**config.mk**
```make
export PLATFORM = asap7
export DESIGN_NAME = fetch_unit_flat
export DESIGN_NICKNAME = d
export VERILOG_FILES = /design/src/rtl/fetch_unit_if.sv /design/src/rtl/fetch_unit.sv /design/src/flat_wrapper.sv
export SDC_FILE = /design/constraint.sdc
export NUM_CORES = 1
export LEC_CHECK = 0
export ABC_AREA = 1
export BUFFER_PORTS_ARGS = -buffer_cell BUFx2_ASAP7_75t_R
export CORE_ASPECT_RATIO = 1.2
export CORE_MARGIN = 0.75
export CORE_UTILIZATION = 55
export CORNER = TC
export DETAILED_ROUTE_END_ITERATION = 10
export HOLD_SLACK_MARGIN = 3.0
export PLACE_DENSITY = 0.79
export SYNTH_ARGS = -nofsm -noshare
export SYNTH_HDL_FRONTEND = slang
export SYNTH_SLANG_ARGS = --single-unit
```
**constraint.sdc**
```tcl
# times in ps, capacitances in fF
create_clock -name clk -period 490 [get_ports clk]
set_clock_uncertainty 5 [all_clocks]
set_input_delay 0 -clock clk [delete_from_list [all_inputs] [get_ports clk]]
set_output_delay 0 -clock clk [all_outputs]
set_load 0.5 [all_outputs]
```
**src/rtl/fetch_unit_if.sv**
```systemverilog
// rtl/fetch_unit_if.sv - fetch stage bus: imem port, decode control, IF/ID register outputs
interface fetch_unit_if #(
  parameter int PC_W    = 32,
  parameter int INSTR_W = 16
);
  logic [PC_W-1:0]    imem_addr;
  logic [INSTR_W-1:0] imem_rdata;
  logic               stall;
  logic               flush;
  logic [PC_W-1:0]    branch_target;
  logic               if_id_valid;
  logic [INSTR_W-1:0] if_id_instr;
  logic [INSTR_W-1:0] if_id_imm;
  logic [PC_W-1:0]    if_id_pc;
  logic [PC_W-1:0]    if_id_pc_next;

  // fetch unit side
  modport master (
    output imem_addr,
    input  imem_rdata,
    input  stall,
    input  flush,
    input  branch_target,
    output if_id_valid,
    output if_id_instr,
    output if_id_imm,
    output if_id_pc,
    output if_id_pc_next
  );

  // memory / decode side
  modport slave (
    input  imem_addr,
    output imem_rdata,
    output stall,
    output flush,
    output branch_target,
    input  if_id_valid,
    input  if_id_instr,
    input  if_id_imm,
    input  if_id_pc,
    input  if_id_pc_next
  );
endinterface

```
**src/rtl/fetch_unit.sv**
```systemverilog
// rtl/fetch_unit.sv - instruction fetch with two-word assembly and IF/ID register
module fetch_unit #(
  parameter int              PC_W     = 32,
  parameter int              INSTR_W  = 16,
  parameter logic [PC_W-1:0] RESET_PC = '0
) (
  input logic          clk,
  input logic          rst_n,
  fetch_unit_if.master bus
);

  typedef enum logic [0:0] {
    S_FETCH = 1'b0,
    S_IMM   = 1'b1
  } state_t;

  localparam logic [PC_W-1:0] PC_ONE = {{(PC_W-1){1'b0}}, 1'b1};

  state_t             state_q, state_d;
  logic [PC_W-1:0]    pc_q, pc_d;
  logic [INSTR_W-1:0] hold_instr_q, hold_instr_d;
  logic [PC_W-1:0]    hold_pc_q, hold_pc_d;
  logic               valid_q, valid_d;
  logic [INSTR_W-1:0] instr_q, instr_d;
  logic [INSTR_W-1:0] imm_q, imm_d;
  logic [PC_W-1:0]    ipc_q, ipc_d;
  logic [PC_W-1:0]    ipc_next_q, ipc_next_d;

  logic [6:0]         op;
  logic               needs_imm;
  logic [PC_W-1:0]    pc_inc;

  assign op     = bus.imem_rdata[15:9];
  assign pc_inc = pc_q + PC_ONE;

  // ADDI/LDM (01x1000) and LDD/STD (101x000) carry a trailing immediate word
  assign needs_imm = ((op[6:5] == 2'b01) && (op[3:0] == 4'b1000)) ||
                     ((op[6:4] == 3'b101) && (op[2:0] == 3'b000));

  // state, PC, hold and IF/ID registers
  always_ff @(posedge clk or negedge rst_n) begin
    if (!rst_n) begin
      state_q      <= S_FETCH;
      pc_q         <= RESET_PC;
      hold_instr_q <= '0;
      hold_pc_q    <= '0;
      valid_q      <= 1'b0;
      instr_q      <= '0;
      imm_q        <= '0;
      ipc_q        <= '0;
      ipc_next_q   <= '0;
    end else begin
      state_q      <= state_d;
      pc_q         <= pc_d;
      hold_instr_q <= hold_instr_d;
      hold_pc_q    <= hold_pc_d;
      valid_q      <= valid_d;
      instr_q      <= instr_d;
      imm_q        <= imm_d;
      ipc_q        <= ipc_d;
      ipc_next_q   <= ipc_next_d;
    end
  end

  // next state: flush beats stall beats normal advance
  always_comb begin
    state_d      = state_q;
    pc_d         = pc_q;
    hold_instr_d = hold_instr_q;
    hold_pc_d    = hold_pc_q;
    valid_d      = valid_q;
    instr_d      = instr_q;
    imm_d        = imm_q;
    ipc_d        = ipc_q;
    ipc_next_d   = ipc_next_q;

    if (bus.flush) begin
      // returning to S_FETCH drops any held opcode word
      pc_d    = bus.branch_target;
      state_d = S_FETCH;
      valid_d = 1'b0;
    end else if (!bus.stall) begin
      case (state_q)
        S_FETCH: begin
          pc_d = pc_inc;
          if (needs_imm) begin
            hold_instr_d = bus.imem_rdata;
            hold_pc_d    = pc_q;
            valid_d      = 1'b0;
            state_d      = S_IMM;
          end else begin
            valid_d    = 1'b1;
            instr_d    = bus.imem_rdata;
            imm_d      = '0;
            ipc_d      = pc_q;
            ipc_next_d = pc_inc;
          end
        end
        S_IMM: begin
          // current word is the immediate; it is never decoded
          pc_d       = pc_inc;
          valid_d    = 1'b1;
          instr_d    = hold_instr_q;
          imm_d      = bus.imem_rdata;
          ipc_d      = hold_pc_q;
          ipc_next_d = pc_inc;
          state_d    = S_FETCH;
        end
        default: begin
          state_d = S_FETCH;
          valid_d = 1'b0;
        end
      endcase
    end
  end

  assign bus.imem_addr     = pc_q;
  assign bus.if_id_valid   = valid_q;
  assign bus.if_id_instr   = instr_q;
  assign bus.if_id_imm     = imm_q;
  assign bus.if_id_pc      = ipc_q;
  assign bus.if_id_pc_next = ipc_next_q;

endmodule

```
**src/flat_wrapper.sv**
```systemverilog
// flat-port wrapper written by rule: the top's interface ports become plain ports
module fetch_unit_flat 
#(
  parameter int              PC_W     = 32,
  parameter int              INSTR_W  = 16,
  parameter logic [PC_W-1:0] RESET_PC = '0
)
  (clk, rst_n, bus_imem_addr, bus_imem_rdata, bus_stall, bus_flush, bus_branch_target, bus_if_id_valid, bus_if_id_instr, bus_if_id_imm, bus_if_id_pc, bus_if_id_pc_next);
  fetch_unit_if #(.PC_W(PC_W), .INSTR_W(INSTR_W)) bus_i ();
  input logic clk;
  input logic rst_n;
  output wire logic [$bits(bus_i.imem_addr)-1:0] bus_imem_addr;
  input wire logic [$bits(bus_i.imem_rdata)-1:0] bus_imem_rdata;
  input wire logic [$bits(bus_i.stall)-1:0] bus_stall;
  input wire logic [$bits(bus_i.flush)-1:0] bus_flush;
  input wire logic [$bits(bus_i.branch_target)-1:0] bus_branch_target;
  output wire logic [$bits(bus_i.if_id_valid)-1:0] bus_if_id_valid;
  output wire logic [$bits(bus_i.if_id_instr)-1:0] bus_if_id_instr;
  output wire logic [$bits(bus_i.if_id_imm)-1:0] bus_if_id_imm;
  output wire logic [$bits(bus_i.if_id_pc)-1:0] bus_if_id_pc;
  output wire logic [$bits(bus_i.if_id_pc_next)-1:0] bus_if_id_pc_next;
  assign bus_imem_addr = bus_i.imem_addr;
  assign bus_i.imem_rdata = bus_imem_rdata;
  assign bus_i.stall = bus_stall;
  assign bus_i.flush = bus_flush;
  assign bus_i.branch_target = bus_branch_target;
  assign bus_if_id_valid = bus_i.if_id_valid;
  assign bus_if_id_instr = bus_i.if_id_instr;
  assign bus_if_id_imm = bus_i.if_id_imm;
  assign bus_if_id_pc = bus_i.if_id_pc;
  assign bus_if_id_pc_next = bus_i.if_id_pc_next;
  fetch_unit #(.PC_W(PC_W), .INSTR_W(INSTR_W), .RESET_PC(RESET_PC)) u_core (.clk(clk), .rst_n(rst_n), .bus(bus_i));
endmodule
```
======== Yosys cells after proc, flatten, opt, wreduce, memory -nomap -nowiden ========
Cells that the tools add are included.
W data, S select, Z words.
cells by class
  $add $sub $neg .......................... 1
  multipliers ............................. 0
  divide/modulo/power cells ............... 0
  $lt $le $gt $ge ......................... 0
  eq/ne operators ......................... 5
  shift-type cells ........................ 0
  mux-type cells .......................... 18
  bitwise logic cells ..................... 3
  reductions and logical operators ........ 6
operators with widths
  cell                     count
  $mux W32                 4
  $pmux W32 S2             2
  $pmux W16 S2             2
  $add A32 B1 Y32 const B  1
  $mux W16                 2
  $mux W1                  6
  $eq A4 B4 Y1 const B     1
  $pmux W1 S2              2
  $reduce_and A4 Y1        1
  $eq A3 B3 Y1 const B     1
  $logic_not A3 Y1         1
  $not A1 Y1               3
  $reduce_and A3 Y1        1
  $eq A2 B1 Y1 const B     1
  $logic_and A1 B1 Y1      2
  $ne A2 B1 Y1 const B     1
  $ne A2 B2 Y1 const B     1
  $logic_or A1 B1 Y1       1
storage, ports and cells
  register bits ........................... 178
  bits in latches ......................... 0
  RAM bits ................................ 0
  memory bits (read-only) ................. 0
  bits of input ports ..................... 52
  output and inout port bits .............. 129
  word-level logic and storage cells ...... 42
  memories ................................ 0

======== Depth between registers and ports, before layout ========
Gate-level depths: netlist (run 1).
  word-level depth ........................ 7
  mapped depth ............................ 9
  depth with buffers taken out ............ 7

======== Least setup slack after synthesis (run 1) ========
No wires, ideal clock.
  path kind ............................... flip-flop to flip-flop
  start ................................... register u_core.pc_q[1] (netlist: u_core.bus.imem_addr[1])
  end ..................................... register u_core.ipc_next_q[19] (netlist: u_core.bus.if_id_pc_next[19])
  setup time .............................. 28.3 ps
  arrival time ............................ 243.0 ps
  data required time ...................... 456.7 ps
  setup slack ............................. 213.7 ps
  cell stages (with the launch flop) ...... 8
  clock period less this slack ............ 276.3 ps
  cell sequence ........................... DFFASRHQNx1 -> NOR2x2 -> NAND2x1 -> NOR2x1 -> NAND2x1 -> NOR2x1 -> XOR2x2 -> OAI21x1
on the way
  longest elaborated chain between the ends .. 3
RTL lines
  item                    RTL line          source
  start, declared         fetch_unit.sv:20  logic [PC_W-1:0] pc_q, pc_d;
  start signal, assigned  fetch_unit.sv:54  pc_q <= pc_d;
  $add A32 B1 Y32 (*)     fetch_unit.sv:34  assign pc_inc = pc_q + PC_ONE;
  $mux W32                fetch_unit.sv:86  if (needs_imm) begin
  $pmux W32 S2 (*)        fetch_unit.sv:83  case (state_q)
  end signal, assigned    fetch_unit.sv:61  ipc_next_q <= ipc_next_d;
  end, declared           fetch_unit.sv:27  logic [PC_W-1:0] ipc_next_q, ipc_next_d;
Every way passes the cells marked *; elsewhere a longest branch is shown, timed or not. The select of a mux whose other input is x is not followed.
A chain may end at the register's enable or synchronous reset.

======== Worst setup path after layout (run 1) ========
  start ................................... register u_core.state_q
  end ..................................... register u_core.ipc_q[25] (netlist: u_core.bus.if_id_pc[25])
on the way
  longest elaborated chain between the ends .. 3
RTL lines
  item                                RTL line          source
  start, declared                     fetch_unit.sv:19  state_t state_q, state_d;
  start signal, assigned              fetch_unit.sv:53  state_q <= state_d;
  $not A1 Y1 (no source line)         --
  $ne A2 B2 Y1 (no source line)       --
  $reduce_and A3 Y1 (no source line)  --
  end signal, assigned                fetch_unit.sv:60  ipc_q <= ipc_d;
  end, declared                       fetch_unit.sv:26  logic [PC_W-1:0] ipc_q, ipc_d;
Parallel ways exist; a longest one is shown, timed or not.

==> out/metrics.cfg, run 1 <==
[worst_setup_path]
crit_family = simple AND/OR/NAND/NOR gates
crit_buf_inv = 1
endpoint_kind = register
worstSetupStartpointType = register
worstSetupPathType = reg2reg
reg2reg_depth = 6
rr_endpoint = u_core.bus.if_id_pc[25]
crit_arrival_ps = 424
reg2reg_slack_ps = 135
cp_slowest_stage_delay_ps = 65
cp_cell_sequence = AND4x2 -> AND2x2 -> AOI21x1 -> BUFx6f -> NAND2x1 -> OAI21x1
cp.required_ps = 560
r2r_start = u_core.state_q
crit_slowest_cell = DFFASRHQNx1
crit_path_max_fanout = 87

[sta]
fin_setup_tns_ps = 0
slew_headroom_pct = 1.67
period_needed_ps = 355
post-route-period-util_pct = 72.4
hold_viol_final = 0
max_freq_ghz = 2.82
setup_viol_count_final = 0
holdWs_ps = 4.40
rsz0062_at_grt = false
drv_slew = 0
tightest_slew_ps = 315

[finish]
ff_latch_area_um2 = 67.5
syn2layout_area_growth_pct = 30.0
multi_input_area_um2 = 67.2
final_cell_count_no_fill = 1841
n_fill_cell = 1350
drive_above_1_share_pct = 30.5
nNetsFinal = 1749
antenna_cells = 0

[grt]
grt_use_total_pct = 12.8
grt_pass1_wl_mm = 5.32
grt_pass1_vias = 11000
grt_max_degree = 114
grt_overflow = 0

[clocking]
h-tree-depth = 4
cts_buffers = 17
cts_tree = built
clkSinkCount = 178
clock_latency_ps = 88
path_clk_slew_ps = 21
cts_root_buffer = BUFx4
cts_buffer_depth = 2

[outcome]
outcome = finished clean

[pwr]
power.leakage_nw = 129
power_density_mw_per_mm2 = 5690
ir_drop_mv = 2.88

[routing]
drc = 0
wl_mm = 3.27
drt-initial-drc-count = 215
via_count = 11500
ant_nets = 0
routed_via_density = 6.26
wl_per_cell_um = 1.78
drt_pre_antenna_iters = 4

[place]
dp_hpwl_mm = 2.12
dp_cells = 1552
io_buffers = 180
place_congestion = 0.588

[hold_path]
holdPathEnd = u_core.hold_instr_q[15]
min-delay-start = bus_imem_rdata[15]
min_path_cells = 7
min_path_type = in2reg

[synth]
synth_area_leader_cell = DFFASRHQNx1
synth_warnings = 1
synth_area_leaders = DFFASRHQNx1 45%, NAND2x1 14%, OAI21x1 11%, NOR2x1 6.5%, INVx1 5.8%
yosys.area_share.adder_pct = 0
synth_top_area_share_pct = 45.3
synth-simple-area-share_pct = 25.6
synth_flop_cell = DFFASRHQNx1
ys_ff_latch = 178
yosysMostFrequentCell = NAND2x1
syn_area_per_cell_um2 = 0.133
async_reset_ff_share_pct = 100
yosysUniqueCellTypes = 30
ys_seq_area_share_pct = 45.3
syn-cell-area_um2 = 149
syn_inst = 1119
synth_common_cells = 242 x NAND2x1, 199 x INVx1, 178 x DFFASRHQNx1
synth_xor_area_share_pct = 1.94
synth_compound_area_share_pct = 17.6
synth_comb_area_leader = simple AND/OR/NAND/NOR gates

[floorplan]
design.core.area_um2 = 267
die-area_um2 = 322
initial_utilization_pct = 55.8
die-width_um = 16.5
boundaryPins = 181
die_h_um = 19.5
placementRows = 66

[flow_run]
max_cap_viol_count = 0

## per-layer routing
metal | part of all wire [%] | global-route usage, % | wire length, um | vias up
M1 | - | - | - | 4400
M2 | 32 | 27.4 | 1040 | 6232
M3 | 55 | 28.8 | 1790 | 768
M7 | 0 | 0 | 0 | -
M4 | 11 | 3.00 | 350 | 117
M6 | 0 | 0 | 0 | 0
M5 | 2.9 | 2.75 | 95 | 0
## through the flow
stage	area, um^2	setup slack [ps]	util, %	total power, W
final	193	135	72.6	0.00110
after global routing	193	138	72.6	0.00114
after CTS	193	159	72.6	0.00110
after detailed placement	169	183	63.6	0.000718
after global placement	169	190	63.6	0.000714
after floorplan	157	214	-	0.000636
## kinds of logic (layout without fill, tap and decap cells)
family                    count (synthesis)  count (layout)
and+or+nand+nor                         426             426
buffers and inverters                   266             679
AOI/OAI and AO/OA                       230             230
DFF                                     178             178
xor gates and xnor gates                 18              18
other                                     1             178
## sequential cells by signal, summed over array words and instances (netlist names)
signal / cells
u_core.state_q: 1
u_core.bus.if_id_valid: 1
u_core.hold_instr_q: 16
u_core.bus.if_id_imm: 16
u_core.bus.if_id_pc: 32
u_core.bus.if_id_pc_next: 32
u_core.bus.if_id_instr: 16
u_core.bus.imem_addr: 32
u_core.hold_pc_q: 32
## layout make-up
type,instances,share of cell area [%]
Timing Repair Buffer,448,17.2
Sequential cell,178,34.9
Clock buffer,21,2.08
Tap cell,132,1.99
Multi-Input combinational cell,674,34.7
Clock inverter,10,0.573
Inverter,200,4.54
Tie cell,178,4.02
## what timing repair did
action	CTS	global route
hold buffers	258	0
endpoints found under the setup margin	0	0
hold endpoints to repair	185	0
setup buffers	0	0
## cell usage in the layout (no fill, tap or decap), types with 2 or more instances in the layout
| cell | netlist | final |
|---|---|---|
| NAND2x1 | 242 | 242 |
| OR3x1 | 45 | 45 |
| AOI21x1 | 3 | 3 |
| INVx4 | 0 | 5 |
| AO221x1 | 3 | 3 |
| BUFx3 | 15 | 5 |
| BUFx10 | 0 | 19 |
| DFFASRHQNx1 | 178 | 178 |
| TIEHIx1 | 1 | 178 |
| BUFx2 | 44 | 437 |
| NOR3x1 | 3 | 3 |
| INVx3 | 0 | 2 |
| INVx5 | 0 | 2 |
| AOI22x1 | 23 | 23 |
| BUFx8 | 0 | 2 |
| XOR2x2 | 18 | 18 |
| AO21x1 | 55 | 55 |
| INVx1 | 199 | 198 |
| AND2x2 | 15 | 15 |
| NOR2x1 | 111 | 111 |
| NOR2x2 | 2 | 2 |
| BUFx6f | 1 | 4 |
| AO22x1 | 6 | 6 |
| OAI21x1 | 137 | 137 |
| INVx2 | 1 | 2 |
| NAND3x1 | 3 | 3 |
## worst max path at each step
stage,to,startpoint,depth (start not counted)
6_report,u_core.bus.if_id_pc[25],u_core.state_q,6
5_1_grt,u_core.bus.if_id_pc[20],u_core.state_q,6
4_1_cts,u_core.bus.imem_addr[30],u_core.bus.imem_addr[17],10
3_5_place_dp,u_core.bus.if_id_pc[18],u_core.state_q,6
3_3_place_gp,u_core.bus.if_id_pc[18],u_core.state_q,6
2_1_floorplan,u_core.bus.if_id_pc_next[19],u_core.bus.imem_addr[1],7
## power breakdown
part	switching [W]	internal, W	leakage, nW	total, W
clock	0.000168	0.000179	7.01	0.000347
sequential	0.0000506	0.000398	28.8	0.000448
combinational	0.000163	0.000142	93.0	0.000306
## tightest hold or removal path, delay by kind of cell
family | cells | cell delay [ps]
buffers and inverters | 5 | 84
and+or+nand+nor | 2 | 29
Note: power is estimated with default switching activity, not from simulation.
==> inputs of run 2 (changes only) <==
clock period = 350 ps   (was 490 ps; I/O delays follow)
==> run 2 against run 1 <==
Compared with the run above: global-route usage hardly changed; highest routed layer unchanged; first-iteration DRC count shrank 4.7%; count of clock-buffer cells in the layout grew 2; worst setup slack lost 130 ps; critical endpoint is now u_core.bus.if_id_pc_next[2]; die area did not move; final cell count up 0.16%; fmax increased by 3.1%; register-to-register slack worse by 130 ps; clock power grew 46%; via count decreased by 0.53%; sequential power rose by 40%.
==> out/metrics.cfg, run 2 (synthesized netlist as in run 1, its figures left out) <==
[pwr]
power_w = 0.00156
power_density_mw_per_mm2 = 8040
power.leakage_nw = 131
ir_drop_mv = 3.56

[sta]
max_freq_ghz = 2.90
tightest_slew_ps = 253
period_needed_ps = 344
setup_viol_count_final = 0
drv_slew = 0
post-route-period-util_pct = 98.4
slew_headroom_pct = 21.0
rsz0062_at_grt = false
fin_setup_tns_ps = 0
hold_viol_final = 0

[clocking]
clkSinkCount = 178
cts_tree = built
h-tree-depth = 4
path_clk_slew_ps = 17
cts_buffer_depth = 2
cts_root_buffer = BUFx4
clock_latency_ps = 88
cts_buffers = 17

[hold_path]
holdPathEnd = u_core.hold_instr_q[14]
min_path_type = in2reg
min_path_cells = 7
min-delay-start = bus_imem_rdata[14]

[place]
place_congestion = 0.587
dp_cells = 1557
dp_hpwl_mm = 2.15
io_buffers = 180

[worst_setup_path]
reg2reg_slack_ps = 6
worstSetupPathType = reg2reg
reg2reg_depth = 6
endpoint_kind = register
rr_endpoint = u_core.bus.if_id_pc_next[2]
worstSetupStartpointType = register
crit_path_max_fanout = 110
cp.required_ps = 419
r2r_start = u_core.state_q
crit_arrival_ps = 414

[routing]
routed-wl-m4_um = 313
wl_m2_mm = 1.02
drc = 0
drt-initial-drc-count = 205
wl_mm = 3.29
via_count = 11500
wl_m3_mm = 1.85
wl_per_cell_um = 1.78
ant_nets = 0
drt_pre_antenna_iters = 3
routed_via_density = 6.21

[finish]
syn2layout_area_growth_pct = 30.6
n_fill_cell = 1293
final_cell_count_no_fill = 1844
layout_commonest_cell = BUFx2
antenna_cells = 0
drive_above_1_share_pct = 30.7
layout_common_cells = 434 x BUFx2, 242 x NAND2x1, 198 x INVx1
nNetsFinal = 1751

[floorplan]
die_h_um = 19.5
placementRows = 66
initial_utilization_pct = 55.8
die-width_um = 16.5
design.core.area_um2 = 267
boundaryPins = 181
die-area_um2 = 322

[outcome]
outcome = finished clean

[grt]
grt_overflow = 0
grt_pass1_wl_mm = 5.32
grt_max_degree = 114
grt_use_total_pct = 12.8
grt_pass1_vias = 11000

[flow_run]
max_cap_viol_count = 0

-- run 2: changes by cell type in the layout (fill, tap and decap cells not counted) --
cell          previous run  this run
INVx4                    5         2
BUFx2                  437       434
BUFx8                    2         3
BUFx24                   0         1
BUFx6f                   4         9
CKINVDCx5p33             1         0
INVx5                    2         5
-- run 2: final cells by class --
class                   count  area (um^2)  share of cell area, %
clock buffers              23         4.40                   2.27
clock inverters             9        0.831                  0.428
inverters                 200         8.78                   4.52
multi-input cells         674         67.2                   34.6
flip-flops and latches    178         67.5                   34.7
well taps                 132         3.85                   1.98
tie cells                 178         7.79                   4.01
repair buffers            450         34.0                   17.5
-- run 2: how the worst max path moves through the flow --
stage,start,end,slack (ps),cells after the start
2_1_floorplan,u_core.bus.imem_addr[1],u_core.bus.if_id_pc_next[19],74,7
3_3_place_gp,u_core.bus.imem_addr[0],u_core.bus.if_id_pc_next[19],55,7
3_5_place_dp,u_core.bus.imem_addr[0],u_core.bus.if_id_pc_next[19],51,7
4_1_cts,u_core.bus.imem_addr[0],u_core.bus.imem_addr[19],31,8
5_1_grt,u_core.bus.imem_addr[0],u_core.bus.imem_addr[19],15,8
6_report,u_core.state_q,u_core.bus.if_id_pc_next[2],6,6
-- run 2: power breakdown --
| group | total, W | switching, W | internal [W] |
|---|---|---|---|
| logic | 0.000430 | 0.000229 | 0.000200 |
| clock network | 0.000505 | 0.000234 | 0.000270 |
| registers | 0.000627 | 0.0000707 | 0.000557 |
-- run 2: worst max-delay path, stage by stage, from the launching register on --
cell         delay [ps]
DFFASRHQNx1          63
AND4x2               46
AND2x2               28
AOI21x1              19
BUFx24               40
NAND2x1              50
OAI21x1              21
-- run 2: stage by stage --
step                setup slack (ps)  hold slack (ps)  instance area (um^2)  utilization [%]
floorplan                       73.7            -26.2                   157                -
global placement                55.0             19.1                   170             63.9
detailed placement              50.6             19.5                   170             63.9
CTS                             31.2             3.47                   194             72.9
global route                    15.1             3.97                   194             72.9
finish                          5.66             7.07                   194             72.9
-- run 2: timing repair --
item,in CTS,in global routing
setup buffers,0,0
endpoints found under the hold margin,228,4
hold buffers,253,2
-- run 2: layer usage --
metal	GRT usage (%)	share of wire (%)
M4	2.74	9.5
M6	0	0
M7	0	0
M3	29.3	56
M5	3.17	3.2
M2	26.7	31
